$ cat src/rtl/frontier_sysid_pkg.sv
// Shared constants for the frontier system-identification register bank.
package frontier_sysid_pkg;

  localparam int unsigned DATA_W   = 32;
  localparam int unsigned UPTIME_W = 64;

  // Word addresses of the register map
  localparam int unsigned REG_SYSID     = 0;
  localparam int unsigned REG_TIMESTAMP = 1;
  localparam int unsigned REG_CAPS      = 2;
  localparam int unsigned REG_SCRATCH   = 3;
  localparam int unsigned REG_UPTIME_LO = 4;
  localparam int unsigned REG_HI_SHADOW = 5;
  localparam int unsigned REG_SECONDS   = 6;
  localparam int unsigned REG_RESERVED  = 7;
  localparam int unsigned REG_FEAT_BASE = 8;

  // CAPS field positions
  localparam int unsigned CAPS_VERSION_LSB = 24;
  localparam int unsigned CAPS_NFEAT_LSB   = 16;

endpackage

$ cat src/rtl/frontier_sysid_timebase.sv
// Free-running 64-bit uptime counter plus seconds counter driven by a cycle prescaler.
module frontier_sysid_timebase
  import frontier_sysid_pkg::*;
#(
  parameter int unsigned          CLOCK_HZ    = 50_000_000,
  parameter logic [UPTIME_W-1:0]  UPTIME_INIT = '0
) (
  input  logic                clock,
  input  logic                reset,
  input  logic                clear_i,
  output logic [UPTIME_W-1:0] uptime_o,
  output logic [DATA_W-1:0]   seconds_o
);

  localparam int unsigned PRE_W = $clog2(CLOCK_HZ);

  logic [UPTIME_W-1:0] uptime_q, uptime_d;
  logic [PRE_W-1:0]    prescaler_q, prescaler_d;
  logic [DATA_W-1:0]   seconds_q, seconds_d;

  // Next-state: count every cycle, roll seconds when the prescaler wraps, clear on request
  always_comb begin
    uptime_d    = uptime_q + UPTIME_W'(1);
    prescaler_d = prescaler_q + PRE_W'(1);
    seconds_d   = seconds_q;
    if (prescaler_q == PRE_W'(CLOCK_HZ - 1)) begin
      prescaler_d = '0;
      seconds_d   = seconds_q + DATA_W'(1);
    end
    if (clear_i) begin
      uptime_d    = '0;
      prescaler_d = '0;
      seconds_d   = '0;
    end
  end

  // State registers with synchronous reset
  always_ff @(posedge clock) begin
    if (reset) begin
      uptime_q    <= UPTIME_INIT;
      prescaler_q <= '0;
      seconds_q   <= '0;
    end else begin
      uptime_q    <= uptime_d;
      prescaler_q <= prescaler_d;
      seconds_q   <= seconds_d;
    end
  end

  assign uptime_o  = uptime_q;
  assign seconds_o = seconds_q;

endmodule

$ cat src/rtl/frontier_sysid_regs.sv
// Avalon-MM system-ID register bank: identity, caps, features, scratch, uptime and seconds.
module frontier_sysid_regs
  import frontier_sysid_pkg::*;
#(
  parameter logic [31:0]          SYSTEM_ID     = 32'h5005_0018,
  parameter logic [31:0]          TIMESTAMP     = 32'd12345,
  parameter logic [7:0]           VERSION       = 8'd2,
  parameter int unsigned          NUM_FEAT      = 4,
  parameter logic [((NUM_FEAT > 0) ? NUM_FEAT : 1)*32-1:0] FEATURE_WORDS = '0,
  parameter int unsigned          CLOCK_HZ      = 50_000_000,
  parameter int unsigned          ADDR_W        = 4,
  // Reset value of the uptime counter; 0 for normal builds
  parameter logic [UPTIME_W-1:0]  UPTIME_INIT   = '0
) (
  input  logic              clock,
  input  logic              reset,
  input  logic [ADDR_W-1:0] address,
  input  logic              read,
  input  logic              write,
  input  logic [31:0]       writedata,
  output logic [31:0]       readdata,
  output logic              readdatavalid
);

  logic [31:0]         addr_ext;
  logic                hit_scratch, hit_uptime;
  logic [UPTIME_W-1:0] uptime;
  logic [DATA_W-1:0]   seconds;
  logic [DATA_W-1:0]   caps;
  logic [DATA_W-1:0]   rd_mux_c;

  logic [DATA_W-1:0]   readdata_q, readdata_d;
  logic                rdvalid_q, rdvalid_d;
  logic [DATA_W-1:0]   scratch_q, scratch_d;
  logic [DATA_W-1:0]   hi_shadow_q, hi_shadow_d;

  // Widen the address so feature-window bounds never truncate for small ADDR_W
  assign addr_ext    = 32'(address);
  assign hit_scratch = (addr_ext == 32'(REG_SCRATCH));
  assign hit_uptime  = (addr_ext == 32'(REG_UPTIME_LO));

  frontier_sysid_timebase #(
    .CLOCK_HZ    (CLOCK_HZ),
    .UPTIME_INIT (UPTIME_INIT)
  ) u_timebase (
    .clock     (clock),
    .reset     (reset),
    .clear_i   (write && hit_uptime),
    .uptime_o  (uptime),
    .seconds_o (seconds)
  );

  // Capability word: version and feature count
  always_comb begin
    caps = '0;
    caps[CAPS_VERSION_LSB +: 8] = VERSION;
    caps[CAPS_NFEAT_LSB +: 8]   = 8'(NUM_FEAT);
  end

  // Read decode from current (pre-write) register values
  always_comb begin
    rd_mux_c = '0;
    case (addr_ext)
      32'(REG_SYSID):     rd_mux_c = SYSTEM_ID;
      32'(REG_TIMESTAMP): rd_mux_c = TIMESTAMP;
      32'(REG_CAPS):      rd_mux_c = caps;
      32'(REG_SCRATCH):   rd_mux_c = scratch_q;
      32'(REG_UPTIME_LO): rd_mux_c = uptime[31:0];
      32'(REG_HI_SHADOW): rd_mux_c = hi_shadow_q;
      32'(REG_SECONDS):   rd_mux_c = seconds;
      default:            rd_mux_c = '0;
    endcase
    for (int unsigned k = 0; k < NUM_FEAT; k++) begin
      if (addr_ext == 32'(REG_FEAT_BASE + k)) rd_mux_c = FEATURE_WORDS[k*32 +: 32];
    end
  end

  // Next-state for read pipeline, scratch and coherent high-word shadow
  always_comb begin
    readdata_d  = readdata_q;
    rdvalid_d   = read;
    scratch_d   = scratch_q;
    hi_shadow_d = hi_shadow_q;
    if (read) readdata_d = rd_mux_c;
    if (read && hit_uptime) hi_shadow_d = uptime[63:32];
    if (write && hit_scratch) scratch_d = writedata;
  end

  // Register stage with synchronous reset; a read in the reset cycle is dropped
  always_ff @(posedge clock) begin
    if (reset) begin
      readdata_q  <= '0;
      rdvalid_q   <= 1'b0;
      scratch_q   <= '0;
      hi_shadow_q <= '0;
    end else begin
      readdata_q  <= readdata_d;
      rdvalid_q   <= rdvalid_d;
      scratch_q   <= scratch_d;
      hi_shadow_q <= hi_shadow_d;
    end
  end

  assign readdata      = readdata_q;
  assign readdatavalid = rdvalid_q;

endmodule
$ cat config.mk
export PLATFORM = asap7
export DESIGN_NAME = frontier_sysid_regs
export DESIGN_NICKNAME = d
export VERILOG_FILES = /design/src/rtl/frontier_sysid_pkg.sv /design/src/rtl/frontier_sysid_timebase.sv /design/src/rtl/frontier_sysid_regs.sv
export SDC_FILE = /design/constraint.sdc
export NUM_CORES = 1
export LEC_CHECK = 0
export ABC_CLOCK_PERIOD_IN_PS = 654
export BUFFER_PORTS_ARGS = -buffer_cell BUFx2_ASAP7_75t_R
export CELL_PAD_IN_SITES_DETAIL_PLACEMENT = 0
export CELL_PAD_IN_SITES_GLOBAL_PLACEMENT = 2
export CORE_ASPECT_RATIO = 1.2
export CORE_MARGIN = 1.2
export CORE_UTILIZATION = 46
export CORNER = TC
export CTS_BUF_LIST = BUFx2_ASAP7_75t_R BUFx4_ASAP7_75t_R BUFx8_ASAP7_75t_R
export DETAILED_ROUTE_END_ITERATION = 8
export PLACE_DENSITY_LB_ADDON = 0.1
export SLEW_MARGIN = 20
export SYNTH_ARGS = -nofsm -noshare
export SYNTH_HDL_FRONTEND = slang
export SYNTH_SLANG_ARGS = --single-unit
$ cat constraint.sdc
# times in ps, capacitances in fF
create_clock -name clock -period 654 [get_ports clock]
set_input_delay 65.4 -clock clock [delete_from_list [all_inputs] [get_ports clock]]
set_output_delay 65.4 -clock clock [all_outputs]
set_load 5 [all_outputs]
==> results of run 1 <==
-- cells in the final DEF (no fill, tap or decap), types with 17 or more instances in the layout --
| cell type | count |
|---|---|
| AND2x2 | 49 |
| AND3x1 | 66 |
| AOI211x1 | 30 |
| BUFx2 | 115 |
| BUFx8 | 31 |
| DFFHQNx1 | 219 |
| INVx1 | 72 |
| NAND2x1 | 108 |
| OA211x2 | 105 |
| OA222x2 | 29 |
| OAI21x1 | 34 |
| OR2x2 | 20 |
| OR3x1 | 76 |
| OR4x1 | 53 |
| OR5x1 | 17 |
| XOR2x2 | 45 |
-- per-stage QoR --
stage / area [µm²] / setup WS, ps / hold WS, ps / util / power [µW]
final: 158 / 182 / 16.0 / 0.512 / 784
after global routing: 158 / 171 / 8.44 / 0.512 / 804
after CTS: 157 / 185 / 12.0 / 0.510 / 789
after floorplan: 144 / 269 / 57.2 / - / 459
after global placement: 148 / 189 / 59.9 / 0.481 / 470
after detailed placement: 148 / 185 / 58.9 / 0.481 / 470
-- cell families (layout without fill, tap and decap cells) --
logic type | after synthesis | count (layout)
xor gates and xnor gates | 45 | 45
DFF | 219 | 219
and+or+nand+nor | 394 | 394
buffers and inverters | 148 | 234
AOI/OAI and AO/OA | 209 | 209
-- how the worst max path moves through the flow --
stage / startpoint / endpoint / slack, ps / cells past startpoint
after floorplan: u_timebase.uptime_o[0] / u_timebase.uptime_o[44] / 269 / 8
after global placement: u_timebase.uptime_o[0] / u_timebase.uptime_o[44] / 189 / 6
after detailed placement: u_timebase.uptime_o[0] / u_timebase.uptime_o[44] / 185 / 6
after CTS: u_timebase.uptime_o[0] / u_timebase.uptime_o[44] / 185 / 6
after global routing: u_timebase.uptime_o[0] / u_timebase.uptime_o[44] / 171 / 6
final: u_timebase.uptime_o[0] / u_timebase.uptime_o[32] / 182 / 6
-- power by group through the flow --
stage / Sequential (µW) / Clock [µW] / Combinational, µW
floorplan: 423 / 0 / 35.7
finish: 411 / 324 / 49.0
CTS: 411 / 328 / 49.4
global route: 411 / 341 / 51.8
detailed placement: 424 / 0 / 46.0
global placement: 424 / 0 / 45.9
-- layer usage --
metal	up-vias	track usage	part of all wire
M5	0	0.0158	0.020
M4	62	0.0144	0.057
M1	3787	-	-
M7	-	0	0
M2	5314	0.224	0.43
M3	411	0.185	0.49
M6	0	0	0
-- critical path: cells and delay by family (launching register included) --
| kind | cells | cell delay [ps] |
|---|---|---|
| xor gates and xnor gates | 1 | 40 |
| and+or+nand+nor | 5 | 338 |
| DFF | 1 | 71 |
-- sequential cells by signal, indices dropped and copies added (netlist names) --
register,count
u_timebase.uptime_o,64
hi_shadow_q,32
readdata,32
scratch_q,32
u_timebase.seconds_o,32
u_timebase.prescaler_q,26
readdatavalid,1
-- cell type report --
cell class / count / area [µm²] / area share
multi-input combinational: 648 / 71.2 / 0.451
sequential: 219 / 63.9 / 0.405
timing repair buffer: 113 / 8.72 / 0.0552
clock buffer: 45 / 6.53 / 0.0414
tap: 142 / 4.14 / 0.0262
inverter: 73 / 3.21 / 0.0203
clock inverter: 3 / 0.175 / 0.00111
==> results.cfg, run 1 <==
[yosys]
ys.flop_type = DFFHQNx1
postSynthAreaPerCell_um2 = 0.142
synth.distinct_cells = 25
yosysMostFrequentCell = DFFHQNx1
synth_comb_area_leader = simple AND/OR/NAND/NOR gates
synth_area_um2 = 144
syn_inst = 1015
async_flop_share = 0
yosys.area_share.simple = 0.250
synth_area_leaders = DFFHQNx1, OA211x2, NAND2x1
syn_nets = 1055
synth_top_area_share = 0.444
yosysTopAreaCell = DFFHQNx1
synth_compound_area_frac = 0.195
ys_warn_count = 1
ys_seq_area_frac = 0.444
synthTopCellsByCount = DFFHQNx1, NAND2x1, OA211x2, OR3x1, INVx1
synth_seq_cells = 219
synth-xor-area-share = 0.0502
synthAdderAreaFrac = 0

[finish]
fillCellCount = 1576
fin_nets = 1121
num_antenna_cells = 0
syn_to_final_growth_pct = 9.75
instances_no_fill = 1243
final_layout_size_suffix_gt1_frac = 0.378

[clock_network]
hold_buffers = 32
path_clk_slew_ps = 16
postCtsSetupBuffers = 0
cts_root_buf = BUFx4
clk_latency_ps = 97
clk_path_buf_depth = 3
cts_tree = done
cts_made_buffers = 26
ctsResizeCount = 0
htreeDepth = 1
cts_sinks = 219

[worst_setup_path]
crit_required_ps = 739
crit_arrival_ps = 556
crit_path_end_kind = flip-flop
critPathMostFrequentCell = OR5x1
path_cells = OR5x1, OR5x1, OR3x1, OR4x1, XOR2x2, AND2x4
critical_path.slowest_cell = OR3x1
worst-r2r-cell-count = 6
r2r-start = u_timebase.uptime_o[0]
crit_path_start_kind = flip-flop
critical_path.max_fanout = 20
crit_path_max_incr_delay_ps = 99
r2r_slack_ps = 182
r2r_end = u_timebase.uptime_o[32]
worstSetupPathType = reg -> reg

[pwr]
p_clk_frac = 0.413
p_sw_uw = 173
peakVddDrop_uv = 2490
power_density_nw_per_um2 = 4970
p_leak_uw = 0.141
p_comb_frac = 0.063
p_sw_frac = 0.221
power_frac_seq = 0.524
p_int_uw = 611

[run]
max_cap_viol_count = 0

[die]
die_w_um = 18.5
rows = 71
io_pins = 73
fp.coreArea_um2 = 308
chipHeight_um = 21.8
dieArea_um2 = 404
initial_core_util = 0.466

[sta]
max-slew-margin-rel = 0.209
max_freq_mhz = 2120
slew_violations = 0
tightest_slew_ps = 253
setup_tns_ps = 0
setup_viol = 0
period_share = 0.721
finalHoldViolCount = 0
layout_min_cycle_time_ps = 472
worst_clock_skew_ps = 7.09
rsz0062_at_grt = false

[route]
wl_mm = 3.11
routedWlPerCell_um = 2.50
drc_errors = 0
wl_m4_um = 178
m2_length_mm = 1.35
drtAntennaViolNets = 0
routed-wl-m3_mm = 1.52
drtIter0Drc = 238
route.vias.total = 9574
avgViaCountPerCell = 7.70
first_pass_iters = 4

[placed_design]
globalplace.congestion = 0.548
dpl.cell_count = 1159
dp_hpwl_mm = 2.08
numPortBuffers = 72

[hold_path]
hold_class = in -> reg
min_from = writedata[28]
whs_endpoint = scratch_q[28]
holdPathStages = 3

[grt]
overflow = 0
track_usage = 0.0907
grt_pass1_vias = 8649
grt_pass1_wl_mm = 4.78
grt_max_degree = 101

[status]
status = completed
No activity file was read; power rests on OpenSTA's default activity.
==> run 2, diff against run 1 <==
Settings changed: ABC_AREA from default to 1, ABC_CLOCK_PERIOD_IN_PS 654 to 390, CORE_UTILIZATION 46 to 38.
Clock period 654 ps to 390 ps, I/O delays scaled along.
==> results.cfg, run 2 <==
[sta]
rsz0062_at_grt = false
finalHoldViolCount = 0
layout_min_cycle_time_ps = 325
max-slew-margin-rel = 0.562
layout_setup_ws_ps = 65.2
setup_tns_ps = 0
setup_viol = 0
tightest_slew_ps = 140
period_share = 0.833
max_freq_mhz = 3080
worst_clock_skew_ps = 5.71
slew_violations = 0

[finish]
layout_commonest_cell = DFFHQNx1
multi_input_area_um2 = 105
final_core_util = 0.423
instances_no_fill = 1757
syn_to_final_growth_pct = 10.3
final_layout_size_suffix_gt1_frac = 0.292
seq_area_um2 = 63.9
fillCellCount = 2541
mostFrequentLayoutCells = DFFHQNx1, NOR2x1, NAND2x1, INVx1, BUFx2
num_antenna_cells = 0
largest_reg_flops = 64
fin_nets = 1610

[worst_setup_path]
crit_arrival_ps = 392
worstSetupPathType = reg -> reg
crit_required_ps = 458
crit_path_end_kind = flip-flop
crit_path_start_kind = flip-flop
critical_path.max_fanout = 7

[placed_design]
pre_cts_slack_ps = 69.1
globalplace.congestion = 0.574
numPortBuffers = 72
dpl.cell_count = 1650
dp_hpwl_mm = 3.36

[die]
io_pins = 73
initial_core_util = 0.384
fp.coreArea_um2 = 472
rows = 88
die_w_um = 22.3
dieArea_um2 = 588
chipHeight_um = 26.3

[yosys]
yosysMostFrequentCell = DFFHQNx1
yosys.area_share.simple = 0.302
synth_top_area_share = 0.353
postSynthAreaPerCell_um2 = 0.125
synthTopCellsByCount = DFFHQNx1, NOR2x1, NAND2x1, INVx1, AOI21x1
syn_inst = 1446
synth_compound_area_frac = 0.236
ys_warn_count = 1
synth.distinct_cells = 29
synth_area_um2 = 181
synth_comb_area_leader = simple AND/OR/NAND/NOR gates
synth-xor-area-share = 0.0434
yosysTopAreaCell = DFFHQNx1
synthAdderAreaFrac = 0
synth_area_leaders = DFFHQNx1, NOR2x1, NAND2x1
ys.flop_type = DFFHQNx1
ys_seq_area_frac = 0.353
syn_nets = 1486
async_flop_share = 0
synth_seq_cells = 219

[clock_network]
htreeDepth = 1
path_clk_slew_ps = 14
cts_tree = done
cts_sinks = 219
cts_root_buf = BUFx8
clk_latency_ps = 86
clk_path_buf_depth = 3
cts_made_buffers = 29

[route]
wl_m4_um = 190
avgViaCountPerCell = 7.17
wl_mm = 4.48
routed-wl-m3_mm = 2.34
routed.top_layer = M5
routedWlPerCell_um = 2.55
m2_length_mm = 1.84
drc_errors = 0
drtIter0Drc = 223
drtAntennaViolNets = 0
route.vias.total = 12600
first_pass_iters = 4

[grt]
grt_pass1_wl_mm = 6.72
track_usage = 0.0902
overflow = 0
grt_pass1_vias = 11900
grt_max_degree = 65

[pwr]
peakVddDrop_uv = 2920
p_leak_uw = 0.170
power_density_nw_per_um2 = 6640

[run]
max_cap_viol_count = 0

[status]
status = completed

[hold_path]
hold_class = in -> reg
==> run 2: cell types whose count changed in the layout (fill, tap and decap cells not counted), moves of 26 or more <==
cell	delta
OA21x2	+72
OA222x2	-29
OA211x2	-33
NAND2x1	+72
AOI21x1	+99
AO21x1	+57
OR3x1	-68
AND2x2	-26
INVx1	+88
AOI211x1	-30
BUFx2	+32
NOR2x1	+187
NAND3x1	+32
==> run 2: power breakdown <==
part	switching [µW]	internal, µW
clock	241	286
combinational	60.0	48.7
sequential	8.67	682
==> run 2: layout make-up <==
| class | instances | share of cell area |
|---|---|---|
| Clock buffer | 40 | 0.0299 |
| Tap cell | 176 | 0.0257 |
| Timing Repair Buffer | 159 | 0.0623 |
| Inverter | 161 | 0.0354 |
| Clock inverter | 2 | 0.000657 |
| Sequential cell | 219 | 0.320 |
| Multi-Input combinational cell | 1000 | 0.526 |
==> run 2: cell families after synthesis <==
kind of cell / Yosys count
AND/OR/NAND/NOR: 569
AO/OA/AOI/OAI: 382
buffers and inverters: 227
flip-flops: 219
XOR/XNOR: 49
==> run 2: per-layer routing <==
metal  track usage  up-vias
M1               -     5077
M2           0.202     7031
M3           0.200      381
M4          0.0140      111
M5          0.0169        0
M6               0        0
M7               0        -
==> run 2: per-stage QoR <==
stage / total power, µW / instance area (µm²) / hold WS [ps]
after floorplan: 785 / 181 / 58.4
after global placement: 810 / 189 / 65.6
after detailed placement: 810 / 189 / 66.3
after CTS: 1340 / 200 / 0.801
after global routing: 1370 / 200 / 1.59
final: 1330 / 200 / 6.76
==> run 2: path summary, 6_finish.rpt <==
path	startpoint	slack, ps	endpoint	cells after the start
min reg2reg	u_timebase.prescaler_q[25]	66	u_timebase.prescaler_q[25]	2
min	writedata[16]	7	scratch_q[16]	3
max	u_timebase.seconds_o[0]	65	u_timebase.seconds_o[17]	7
max reg2reg	u_timebase.seconds_o[0]	65	u_timebase.seconds_o[17]	7
==> run 2: critical path: stages (launching register included) <==
cell and delay, ps:
DFFHQNx1 69, NOR2x1 32, NAND2x1 42, NOR2x1 40
NAND3x1 56, OA21x2 39, OAI21x1 11, AOI21x1 14
==> run 2: repair_timing <==
action / in CTS / in global routing
hold endpoints to repair: 33 / 3
setup buffers: 0 / 0
hold buffers: 62 / 3
resized for setup: 0 / 0
==> run 3, diff against run 2 <==
Settings changed: ABC_CLOCK_PERIOD_IN_PS 390 to 330, CORE_UTILIZATION 38 to 42.
Clock period 390 ps to 330 ps, I/O delays scaled along.
==> results.cfg, run 3 (synthesized netlist as in run 2, its figures left out) <==
[placed_design]
numPortBuffers = 72
globalplace.congestion = 0.566
dpl.cell_count = 1655
dp_hpwl_mm = 3.34

[finish]
final_layout_size_suffix_gt1_frac = 0.303
layout_commonest_cell = DFFHQNx1
fillCellCount = 2315
final_core_util = 0.477
mostFrequentLayoutCells = DFFHQNx1, NOR2x1, NAND2x1, INVx1, BUFx2
num_antenna_cells = 0
instances_no_fill = 1772
multi_input_area_um2 = 105
seq_area_um2 = 63.9
fin_nets = 1625
largest_reg_flops = 64
syn_to_final_growth_pct = 11.6

[sta]
period_share = 0.944
rsz0062_at_grt = false
layout_min_cycle_time_ps = 312
whs_ps = 11.6
slew_violations = 0
max_freq_mhz = 3210
finalHoldViolCount = 0
tightest_slew_ps = 132
setup_viol = 0
setup_tns_ps = 0
max-slew-margin-rel = 0.587
worst_clock_skew_ps = 6.47

[die]
fp.coreArea_um2 = 424
initial_core_util = 0.428
chipHeight_um = 25.2
rows = 83
die_w_um = 21.4
io_pins = 73
dieArea_um2 = 537

[route]
wl_mm = 4.42
avgViaCountPerCell = 7.20
drtIter0Drc = 204
route.vias.total = 12800
first_pass_iters = 4
drc_errors = 0
drtAntennaViolNets = 0
routedWlPerCell_um = 2.50

[worst_setup_path]
critPathMostFrequentCell = NOR2x1
crit_path_max_incr_delay_ps = 66
worst-path-buf-inv = 0
critical_path.slowest_cell = DFFHQNx1
crit_path_end_kind = flip-flop
cp_top_family = simple AND/OR/NAND/NOR gates
critical_path.max_fanout = 7
crit_arrival_ps = 379
r2r_slack_ps = 18
crit_path_start_kind = flip-flop
crit_required_ps = 397
worstSetupPathType = reg -> reg
path_cells = NOR2x1, NAND2x1, NOR2x1, NAND3x1, OA21x2, OAI21x1, AOI21x1

[status]
status = completed

[clock_network]
clk_latency_ps = 86
cts_root_buf = BUFx8
hold_buffers = 66
htreeDepth = 1
cts_made_buffers = 28
path_clk_slew_ps = 16
ctsResizeCount = 0
clk_path_buf_depth = 3
postCtsSetupBuffers = 0
cts_sinks = 219
cts_tree = done

[grt]
overflow = 0
grt_pass1_vias = 12000
grt_pass1_wl_mm = 6.66
grt_max_degree = 53
track_usage = 0.0971

[pwr]
power_density_nw_per_um2 = 8090
fin_total_pwr_uw = 1640
p_leak_uw = 0.174
peakVddDrop_uv = 3210

[run]
max_cap_viol_count = 0

[hold_path]
hold_class = in -> reg
## run 3: cell types whose count changed in the layout (fill, tap and decap cells not counted), sizes merged
| cell | delta |
|---|---|
| INV | +5 |
| BUF | +20 |
## run 3: area by class of cell
cell class | instances | area share
flip-flops and latches | 219 | 0.316
clock inverters | 7 | 0.00216
inverters | 161 | 0.0350
multi-input cells | 1000 | 0.520
repair buffers | 175 | 0.0692
clock buffers | 44 | 0.0335
well taps | 166 | 0.0239
## run 3: final timing paths
| kind | cells past startpoint | startpoint | end |
|---|---|---|---|
| setup reg to reg | 7 | u_timebase.seconds_o[1] | u_timebase.seconds_o[21] |
| hold / removal | 5 | address[2] | readdata[25] |
| hold reg to reg | 2 | u_timebase.prescaler_q[25] | u_timebase.prescaler_q[25] |
| setup / recovery | 7 | u_timebase.seconds_o[1] | u_timebase.seconds_o[21] |
## run 3: power by group
part,total [µW],switching (µW),internal (µW)
combinational,130,71.1,58.7
clock,690,301,389
sequential,815,10.1,805
total,1640,382,1250
## run 3: per-stage QoR
stage | area, µm² | setup WS [ps]
floorplan | 181 | 37.6
global placement | 190 | 25.3
detailed placement | 190 | 22.1
CTS | 202 | 19.3
global route | 202 | 4.12
finish | 202 | 18.4
## run 3: routing by layer
layer  GRT usage  up-vias  wire [µm]
M4        0.0140      105        177
M1             -     5117          -
M3         0.216      385       2330
M7             0        -          0
M2         0.215     7150       1800
M5        0.0210        0        120
M6             0        0          0
## run 3: worst reg2reg max path, stage by stage, from the launching register on
cell and delay (ps):
DFFHQNx1 66, NOR2x1 28, NAND2x1 43, NOR2x1 39, NAND3x1 54, OA21x2 39, OAI21x1 11, AOI21x1 14
